<file path="src/rtl/pong_match_controller.sv">
// Pong game-flow sequencer: start-button edge detect, frame-tick timer,
// serve/play/pause/point/game-over sequencing, score and winner registers.
// Ports: clock, reset (async, active-high), frameTick, start_n, ballX[7:0] in;
//        ballReset, ballStep, paddleStep, serveDirection, leftScore[7:0],
//        rightScore[7:0], winner[1:0], gameOver, state[2:0] out.
module pong_match_controller #(
    parameter int WIN_SCORE      = 11,
    parameter int SERVE_TICKS    = 60,
    parameter int POINT_TICKS    = 90,
    parameter int GAMEOVER_TICKS = 300,
    parameter int X_LEFT_GOAL    = 5,
    parameter int X_RIGHT_GOAL   = 230
) (
    input  logic       clock,
    input  logic       reset,
    input  logic       frameTick,
    input  logic       start_n,
    input  logic [7:0] ballX,
    output logic       ballReset,
    output logic       ballStep,
    output logic       paddleStep,
    output logic       serveDirection,
    output logic [7:0] leftScore,
    output logic [7:0] rightScore,
    output logic [1:0] winner,
    output logic       gameOver,
    output logic [2:0] state
);

    typedef enum logic [2:0] {
        IDLE      = 3'd0,
        SERVE     = 3'd1,
        PLAY      = 3'd2,
        PAUSED    = 3'd3,
        POINT     = 3'd4,
        GAME_OVER = 3'd5
    } state_t;

    localparam logic [7:0] WIN     = 8'(WIN_SCORE);
    localparam logic [7:0] XL      = 8'(X_LEFT_GOAL);
    localparam logic [7:0] XR      = 8'(X_RIGHT_GOAL);
    localparam logic [9:0] SERVE_T = 10'(SERVE_TICKS);
    localparam logic [9:0] POINT_T = 10'(POINT_TICKS);
    localparam logic [9:0] OVER_T  = 10'(GAMEOVER_TICKS);

    state_t     cur;
    state_t     nxt;
    logic [9:0] timer;
    logic [9:0] timer_n;
    logic [7:0] left_n;
    logic [7:0] right_n;
    logic [7:0] left_inc;
    logic [7:0] right_inc;
    logic [1:0] win_n;
    logic       dir_n;
    logic       s1, s2, s3;
    logic       press;
    logic       goal_r;
    logic       goal_l;
    logic       goal;
    logic       expire;
    logic       timed;

    // Falling edge of the synchronised button.
    assign press     = s3 & ~s2;
    assign goal_r    = (ballX >= XR);
    assign goal_l    = (ballX <= XL);
    assign goal      = frameTick & (cur == PLAY) & (goal_r | goal_l);
    assign expire    = frameTick & (timer == 10'd1);
    assign timed     = (cur == SERVE) | (cur == POINT) | (cur == GAME_OVER);
    assign left_inc  = leftScore + 8'd1;
    assign right_inc = rightScore + 8'd1;

    always_comb begin
        nxt     = cur;
        timer_n = timer;
        left_n  = leftScore;
        right_n = rightScore;
        dir_n   = serveDirection;
        win_n   = winner;
        if (frameTick && timed && timer != 10'd0) begin
            timer_n = timer - 10'd1;
        end
        case (cur)
            IDLE: begin
                if (press) begin
                    nxt     = SERVE;
                    left_n  = 8'd0;
                    right_n = 8'd0;
                    win_n   = 2'b00;
                    dir_n   = 1'b1;
                    timer_n = SERVE_T;
                end
            end
            SERVE: begin
                if (expire) begin
                    nxt = PLAY;
                end
            end
            PLAY: begin
                // A goal on this tick swallows any coincident press.
                if (goal) begin
                    if (goal_r) begin
                        left_n = left_inc;
                        dir_n  = 1'b1;
                    end else begin
                        right_n = right_inc;
                        dir_n   = 1'b0;
                    end
                    if (goal_r && left_inc == WIN) begin
                        nxt     = GAME_OVER;
                        win_n   = 2'b10;
                        timer_n = OVER_T;
                    end else if (!goal_r && right_inc == WIN) begin
                        nxt     = GAME_OVER;
                        win_n   = 2'b01;
                        timer_n = OVER_T;
                    end else begin
                        nxt     = POINT;
                        timer_n = POINT_T;
                    end
                end else if (press) begin
                    nxt = PAUSED;
                end
            end
            PAUSED: begin
                if (press) begin
                    nxt = PLAY;
                end
            end
            POINT: begin
                if (expire) begin
                    nxt     = SERVE;
                    timer_n = SERVE_T;
                end
            end
            GAME_OVER: begin
                if (press) begin
                    nxt     = SERVE;
                    left_n  = 8'd0;
                    right_n = 8'd0;
                    win_n   = 2'b00;
                    dir_n   = 1'b1;
                    timer_n = SERVE_T;
                end else if (expire) begin
                    nxt = IDLE;
                end
            end
            default: begin
                nxt = IDLE;
            end
        endcase
    end

    always_ff @(posedge clock or posedge reset) begin
        if (reset) begin
            cur            <= IDLE;
            timer          <= 10'd0;
            leftScore      <= 8'd0;
            rightScore     <= 8'd0;
            winner         <= 2'b00;
            serveDirection <= 1'b1;
            ballReset      <= 1'b1;
            ballStep       <= 1'b0;
            paddleStep     <= 1'b0;
            s1             <= 1'b1;
            s2             <= 1'b1;
            s3             <= 1'b1;
        end else begin
            cur            <= nxt;
            timer          <= timer_n;
            leftScore      <= left_n;
            rightScore     <= right_n;
            winner         <= win_n;
            serveDirection <= dir_n;
            ballReset      <= !((nxt == PLAY) || (nxt == PAUSED));
            ballStep       <= frameTick & (cur == PLAY) & ~goal;
            paddleStep     <= frameTick & ((cur == SERVE) | (cur == PLAY));
            s1             <= start_n;
            s2             <= s1;
            s3             <= s2;
        end
    end

    assign gameOver = (cur == GAME_OVER);
    assign state    = cur;

endmodule

</file>
<file path="config.mk">
export PLATFORM = asap7
export DESIGN_NAME = pong_match_controller
export DESIGN_NICKNAME = d
export VERILOG_FILES = /design/src/rtl/pong_match_controller.sv
export SDC_FILE = /design/constraint.sdc
export NUM_CORES = 1
export LEC_CHECK = 0
export ABC_AREA = 1
export ABC_CLOCK_PERIOD_IN_PS = 1160
export BUFFER_PORTS_ARGS = -buffer_cell BUFx4_ASAP7_75t_R
export CAP_MARGIN = 20
export CORE_UTILIZATION = 63
export CORNER = WC
export CTS_CLUSTER_SIZE = 28
export DETAILED_ROUTE_END_ITERATION = 12
export PLACE_DENSITY = 0.95
export SYNTH_ARGS = -nofsm -noshare
export SYNTH_HDL_FRONTEND = slang
export SYNTH_SLANG_ARGS = --single-unit
</file>
<file path="constraint.sdc">
# times in ps, capacitances in fF
create_clock -name clock -period 1160 [get_ports clock]
set_input_delay 116 -clock clock [delete_from_list [all_inputs] [get_ports clock]]
set_output_delay 116 -clock clock [all_outputs]
set_load 5 [all_outputs]
</file>
==> results of run 1 <==
==> through the flow <==
| stage | instance area, um^2 | power [mW] | util (%) |
|---|---|---|---|
| 2_1_floorplan | 40.8 | 0.0682 | - |
| 3_3_place_gp | 45.6 | 0.0741 | 77.0 |
| 5_1_grt | 46.2 | 0.0940 | 78.1 |
| 6_report | 46.2 | 0.0907 | 78.1 |
| 4_1_cts | 46.2 | 0.0910 | 78.1 |
| 3_5_place_dp | 45.6 | 0.0751 | 77.0 |
==> sequential cells by signal (all words and copies together), names as in the netlist, 2 cells and up <==
signal / flops
timer: 10
leftScore: 8
rightScore: 8
state: 3
winner: 2
==> worst reg2reg max path: cells and delay by family, from the launching register on <==
family                 cells  stage delay, ps
AOI/OAI and AO/OA          1              19
buffers and inverters      1              28
DFF                        1             149
and+or+nand+nor            7             276
==> area by class of cell <==
cell class | count | area [um^2] | area share, %
multi-input cells | 196 | 21.3 | 46.1
flip-flops and latches | 38 | 14.4 | 31.1
repair buffers | 37 | 3.75 | 8.10
inverters | 54 | 2.78 | 6.02
tie cells | 38 | 1.66 | 3.59
well taps | 56 | 1.63 | 3.53
clock buffers | 6 | 0.539 | 1.17
clock inverters | 2 | 0.146 | 0.315
==> cell families after synthesis <==
family	Yosys count	synth area share [%]
other cells	1	0.112
compound gates	63	18.2
buf+inv	58	8.57
xor+xnor	12	4.92
simple gates	121	31.4
flops	38	36.8
==> cells in the mapped netlist, types with 6 or more instances <==
| cell | n |
|---|---|
| AND3x1_ASAP7_75t_R | 11 |
| OR3x1_ASAP7_75t_R | 6 |
| INVx2_ASAP7_75t_R | 16 |
| AO21x1_ASAP7_75t_R | 10 |
| INVx1_ASAP7_75t_R | 35 |
| OAI21x1_ASAP7_75t_R | 35 |
| NAND2x1_ASAP7_75t_R | 29 |
| AOI21x1_ASAP7_75t_R | 10 |
| NOR2x1_ASAP7_75t_R | 28 |
| AND2x2_ASAP7_75t_R | 15 |
| NOR2x2_ASAP7_75t_R | 9 |
| NAND2x2_ASAP7_75t_R | 9 |
| DFFASRHQNx1_ASAP7_75t_R | 38 |
| XOR2x2_ASAP7_75t_R | 9 |
==> per-layer routing <==
metal | track usage [%] | up-vias | wire (um)
M2 | 18.2 | 1406 | 223
M3 | 18.4 | 133 | 339
M1 | - | 1034 | -
M7 | 0 | - | 0
M6 | 0 | 0 | 0
M5 | 2.76 | 0 | 25
M4 | 2.15 | 28 | 52
==> report_power, final <==
group	switching, mW	total [mW]	internal (mW)
clock network	0.0102	0.0165	0.00633
registers	0.00478	0.0331	0.0282
logic	0.0225	0.0411	0.0181
==> path summary, 6_finish.rpt <==
check / endpoint / slack [ps] / depth (start not counted) / start
setup / recovery: timer[1] / 659 / 9 / leftScore[0]
hold / removal: s1 / 40 / 1 / start_n
setup reg to reg: timer[1] / 659 / 9 / leftScore[0]
hold reg to reg: s2 / 69 / 1 / s1
max in group asynchronous: s3 / 895 / 3 / reset
min in group asynchronous: rightScore[1] / 66 / 2 / reset
==> impl_summary.md, run 1 <==
CTS
The number of buffers inserted during clock tree synthesis is 5. In this run the deepest clock path goes through 2 buffers. Once the clock tree was built, the resizer swapped 0 gates to a different size.

In this run the number of H-tree levels came out at 2. The post-CTS setup-driven buffer insertion count is 0. The number of clock sinks is 38. The root buffer selected by CTS is BUFx2_ASAP7_75t_R. After clock tree synthesis, the clock-pin slew on the worst setup and hold paths is 59 ps.

The source-to-sink clock delay at the later pin of the worst-skew pair is approximately 80 ps. The number of hold buffers added after CTS is 0. TritonCTS built the clock tree.

Die
The height of the chip is 9.88 um. For this design the top-level I/O count stands at 38. The floorplan step defined a core boundary enclosing about 59 um^2. The die is roughly 9.9 um wide. Row generation in the floorplan step produced 28 rows. The starting density of the core is 66.1%. The die area is approximately 100 um^2.

Global routing
The via count of the first global-routing pass came to 2,554. Entering global routing, the biggest net connects 21 pins. Across every metal layer, demand over resource in global routing totals 8.55%. Global routing finished with a remaining overflow of 0.

The global-route wire length before repair is roughly 1100 um.

Timing
The final-layout setup total negative slack is 0 ps. The upper clock frequency limit is approximately 2 GHz. Setup repair after global routing left no endpoint under its margin. The worst max-slew margin expressed relative to the limit is approximately 53%.

The number of hold violations in the final report came to 0. Final hold analysis gives a worst-case slack of around 40 ps. The number of setup violations in the final report is 0. The clock arrives with approximately 9.6 ps of skew.

The pin slew with the least headroom to its limit is 150 ps. The final max-slew violation count is 0. The setup slack of the critical path after layout is ~660 ps. The worst path needs about 500 ps of the cycle, external delays included. The share of the cycle needed by the critical path after routing is between 40% and 50%.

Synth
Of all flip-flops after synthesis, the portion carrying an async set or reset was between 90% and 100%. The area share of the largest cell type after synthesis is 36.8%. Among all flip-flop cells after synthesis, the most frequent one is DFFASRHQNx1_ASAP7_75t_R. For this run, the number of Yosys warnings is 1. After synthesis, the cell types taking the most area are DFFASRHQNx1_ASAP7_75t_R (37%), OAI21x1_ASAP7_75t_R (10%), NAND2x1_ASAP7_75t_R (6.5%). The cell count after synthesis came out at about 290.

The mean area per synthesized cell is 0.134 um^2. The cell type contributing the most total cell area after synthesis is DFFASRHQNx1_ASAP7_75t_R. The netlist uses 30 different library cells. The portion of the post-synthesis area used by sequential elements is a little under two fifths. After synthesis the cells add up to around 39 um^2. Counting flops and latches in the post-synthesis netlist gives 38.

Route
The total wirelength of the detailed-routed design is ~640 um. For this run, the detailed router's first-pass iteration total came to 3. The first routing iteration left 64 violations. The total DRC errors in the routed layout is 0. The antenna violation net count after detailed routing is 0. Using the TritonRoute via totals, the vias-per-cell ratio works out to 6.09.

Dividing the detail-routed wire length by the instance count gives between 1.5 and 2 um. Detailed routing inserted a total of around 2,600 vias.

Critical path
The setup path with the least slack is of type reg -> reg. STA puts the critical path data required time at approximately 1200 ps. The family of cells with the greatest summed delay on the critical path is simple AND/OR/NAND/NOR gates.

The slowest stage of the critical path belongs to the cell DFFASRHQNx1_ASAP7_75t_R. Data on the critical path arrives at its endpoint at 552 ps. The sort of element at the end of the critical path is a flip-flop. STA classifies the critical path startpoint as a flip-flop. The maximum fanout encountered on the critical timing path is 7. The buffer and inverter count on the worst path is 1.

The critical path goes through NOR2x2 -> NAND2x2 -> NOR2x2 -> NOR2x1 -> INVx1 -> OAI21x1 -> NOR2x1 -> OR3x2 -> NAND2x2. In this design, the stage delay of the slowest critical-path cell is 149 ps.

Layout
The number of standard cells in the final layout excluding fillers is approximately 430. Of the cells placed in the final design, the portion with a size suffix greater than 1 is approximately a third. The final layout contains 382 nets. The final antenna diode count is 0. The post-synthesis to final-layout area growth is 18.2%. After filler insertion, the fill cell instance count of the layout stands at slightly below 300. The library cells used most frequently in the layout, excluding fill and tap cells, are DFFASRHQNx1_ASAP7_75t_R (38), TIEHIx1_ASAP7_75t_R (38), BUFx4_ASAP7_75t_R (36).

Place
The congestion estimate from routability-driven global placement came to between 0.5 and 0.6. The placed cell count is about 420. Port buffering added 36 buffers. OpenSTA, run right after detailed placement, puts the worst setup slack at around 610 ps.

The half-perimeter wire length after placement is approximately 530 um.

Outcome
The flow ran to the end, and the final reports show no timing, DRC or antenna violations.

Power and ir drop
The power per cell area is 1960 mW/mm^2. The largest vdd supply drop is approximately 0.00065 V. For this design the static power due to leakage is 569 nW.

Job
The max-capacitance violation count is 0.

Min path
The worst hold path class is in -> reg.
Power figures use the tool's default switching activity.
==> inputs of run 2 (changes only) <==
--- a/config.mk
+++ b/config.mk
@@ -6,14 +6,14 @@
 export NUM_CORES = 1
 export LEC_CHECK = 0
 export ABC_AREA = 1
-export ABC_CLOCK_PERIOD_IN_PS = 1160
+export ABC_CLOCK_PERIOD_IN_PS = 450
 export BUFFER_PORTS_ARGS = -buffer_cell BUFx4_ASAP7_75t_R
 export CAP_MARGIN = 20
-export CORE_UTILIZATION = 63
+export CORE_UTILIZATION = 53
 export CORNER = WC
 export CTS_CLUSTER_SIZE = 28
 export DETAILED_ROUTE_END_ITERATION = 12
-export PLACE_DENSITY = 0.95
+export PLACE_DENSITY = 0.88
 export SYNTH_ARGS = -nofsm -noshare
 export SYNTH_HDL_FRONTEND = slang
 export SYNTH_SLANG_ARGS = --single-unit
==> constraint.sdc (replaced) <==
# times in ps, capacitances in fF
create_clock -name clock -period 450 [get_ports clock]
set_input_delay 45 -clock clock [delete_from_list [all_inputs] [get_ports clock]]
set_output_delay 45 -clock clock [all_outputs]
set_load 5 [all_outputs]
==> run 2 against run 1 <==
Compared with the run above: count of clock-buffer cells in the layout up 1; maximum frequency increased by 11%; flip-flop and latch count unchanged; core utilization down 10 points; die area up 15%; register-to-register slack worse by 660 ps; wire length grew 6.1%; the flow now finishes with violations (negative setup slack); critical path type unchanged; combinational power grew to 2.8 times the previous value; clock skew shrank 1.1 ps; design area increased by 5.2%; sequential power grew to 2.5 times the previous value.
==> impl_summary.md, run 2 (same netlist as run 1, synthesis figures left out) <==
Power and ir drop
The leakage component of the power is 620 nW. The largest vdd supply drop is 0.00159 V. The power per cell area is about 4800 mW/mm^2. Total power for the finished layout comes to 0.233 mW.

Route
The antenna violation net count after detailed routing is 0. The total wirelength of the detailed-routed design is approximately 680 um. The routed layout has 2,740 vias. In the routed design, unresolved DRC markers number 0.

The detailed router finished its first iteration with 50 violations. Dividing the detail-routed wire length by the instance count gives approximately 1.5 um. The ratio of routed vias to standard cells is approximately 5.9. The number of iterations in the first detailed-routing pass is 3.

CTS
The TritonCTS clock tree is done. The clock passes through at most 2 buffers. The root buffer selected by CTS is BUFx2_ASAP7_75t_R. Clock-pin slew was measured on the worst setup and hold paths at slightly above 50 ps. CTS saw 38 sinks. Counting the buffers created by CTS gives 5. For the worst-skew pair, the clock arrives at the later sink with an insertion delay of just under 80 ps. In this run the number of H-tree levels came out at 2.

Global routing
Global routing consumed, over all layers together, between 7 and 8% of the routing resources. For this run the aggregate overflow at the end of global routing stands at 0. The maximum number of pins on one net before global-route repair is 27. The first global-routing pass estimated between 1000 and 1500 um of wire.

The via count of the first global-routing pass is approximately 2,700.

Critical path
For the worst setup path, the data required time is about 500 ps. The endpoint of the most critical setup path is timer[4]. For flop-to-flop paths, the worst setup slack is -1 ps. The endpoint arrival time on the critical path is 504 ps. The category of the worst setup path launch point is a flip-flop. STA classifies the critical path endpoint as a flip-flop.

The maximum fanout encountered on the critical timing path is 4. In this run the critical register-to-register path is captured at timer[4]. The setup path with the least slack is of type reg -> reg. The startpoint identified for the worst register-to-register timing path is leftScore[2].

For the worst flop-to-flop path, the logic depth is 8. The worst setup path startpoint is leftScore[2].

Place
The placer's final routability congestion estimate is approximately 0.53. The worst setup slack before clock tree synthesis is -4.04 ps. The count of buffers inserted at the top-level ports is 36. The placed cell count is 448.

After legalization and detailed placement, the total HPWL measured around 550 um. The cell area after placement is 47.4 um^2.

Die
The width of the die is 10.6 um. For this configuration, the core starts out at a cell density of between 50% and 60%. The floorplan has 31 rows. For this design the top-level I/O count stands at 38. The floorplan step set the die height to ~11 um. The floorplan step defined a core boundary enclosing between 70 and 80 um^2. The die covers around 110 um^2.

Timing
The minimum hold slack is 5.22 ps. The routed design could run at a clock period as short as around 450 ps. Across all setup checks in the final design, the least slack found is -1.27 ps. In this run the tightest slew margin relative to its limit is a little over two fifths.

For the final routed database, the setup TNS stands at -2.09 ps. Between clock sinks in the finished design, the worst skew comes to about 8.6 ps. Setup repair after global routing could not meet its margin everywhere. The number of setup violations in the final report is 2.

The final max-slew violation count is 0. The upper clock frequency limit is ~2.2 GHz. The number of hold violations in the final report came to 0. The share of the cycle needed by the critical path after routing is 100%. The pin slew with the least headroom to its limit is 184 ps.

Layout
From synthesis to final layout, the design area changed by 24.4%. The finished cells cover 48.7 um^2. The end-of-flow core utilization is about two thirds. The largest registers in the layout are timer x10, leftScore x8, rightScore x8. The number of standard cells in the final layout excluding fillers is ~460.

The fraction of final layout cells with drive strength greater than 1 is 37.8%. In the final design database the tool counted between 400 and 500 nets. The final antenna diode count is 0. The largest register by flop count is timer. In the layout the commonest cells are DFFASRHQNx1_ASAP7_75t_R (38), TIEHIx1_ASAP7_75t_R (38), BUFx2_ASAP7_75t_R (38).

The register with the most flip-flops in the layout has 10 of them.

Min path
The worst hold path class is in -> reg. The worst hold path passes through 2 cells.

Job
Max-cap violations in this run came to 0.

Outcome
The flow ran to the end, but the final reports show violations. The checks that failed: negative setup slack.
-- run 2: cell types whose count changed in the layout (fill, tap and decap cells not counted) --
cell,before,now
BUFx2_ASAP7_75t_R,6,38
INVx2_ASAP7_75t_R,17,18
BUFx3_ASAP7_75t_R,0,2
INVx3_ASAP7_75t_R,2,1
AO21x1_ASAP7_75t_R,10,9
BUFx8_ASAP7_75t_R,1,0
AO21x2_ASAP7_75t_R,1,2
INVx1_ASAP7_75t_R,34,32
-- run 2: how the worst min path moves through the flow --
stage | from | to
after floorplan | start_n | s1
after global placement | start_n | s1
after detailed placement | start_n | s1
after CTS | frameTick | ballStep
after global routing | frameTick | ballStep
final | frameTick | paddleStep
-- run 2: power by group --
part / internal (mW) / switching, mW / leakage (nW)
Clock: 0.0123 / 0.0237 / 6.60
Sequential: 0.0730 / 0.0105 / 78.8
Combinational: 0.0514 / 0.0619 / 535
-- run 2: cell type report --
cell class | count | area (um^2)
fill | 388 | 22.7
tie | 38 | 1.66
clock buffer | 7 | 0.510
tap | 62 | 1.81
timing repair buffer | 69 | 6.11
inverter | 54 | 2.83
multi-input combinational | 196 | 21.3
sequential | 38 | 14.4
-- run 2: per-layer routing --
layer | vias to the layer above | routed length (um) | track usage [%]
M1 | 1097 | - | -
M2 | 1514 | 241 | 16.2
M3 | 108 | 366 | 17.5
M4 | 21 | 52 | 2.39
M5 | 0 | 19 | 2.11
M6 | 0 | 0 | 0
M7 | - | 0 | 0
-- run 2: what timing repair did --
action / in CTS / in global routing
setup buffers: 5 / 2
hold endpoints to repair: 1 / 0
hold buffers: 2 / 0
pin swaps: 8 / 5
gates resized for setup: 1 / 2
setup endpoints to repair: 5 / 18
-- run 2: critical path, cell delays in order, from the launching register on --
cell and delay, ps:
DFFASRHQNx1_ASAP7_75t_R 129, NOR2x1_ASAP7_75t_R 38, NAND2x2_ASAP7_75t_R 27, XOR2x2_ASAP7_75t_R 55, NOR2x1_ASAP7_75t_R 19, NAND2x1_ASAP7_75t_R 26
NOR2x1_ASAP7_75t_R 33, OR3x2_ASAP7_75t_R 76, NAND2x2_ASAP7_75t_R 21
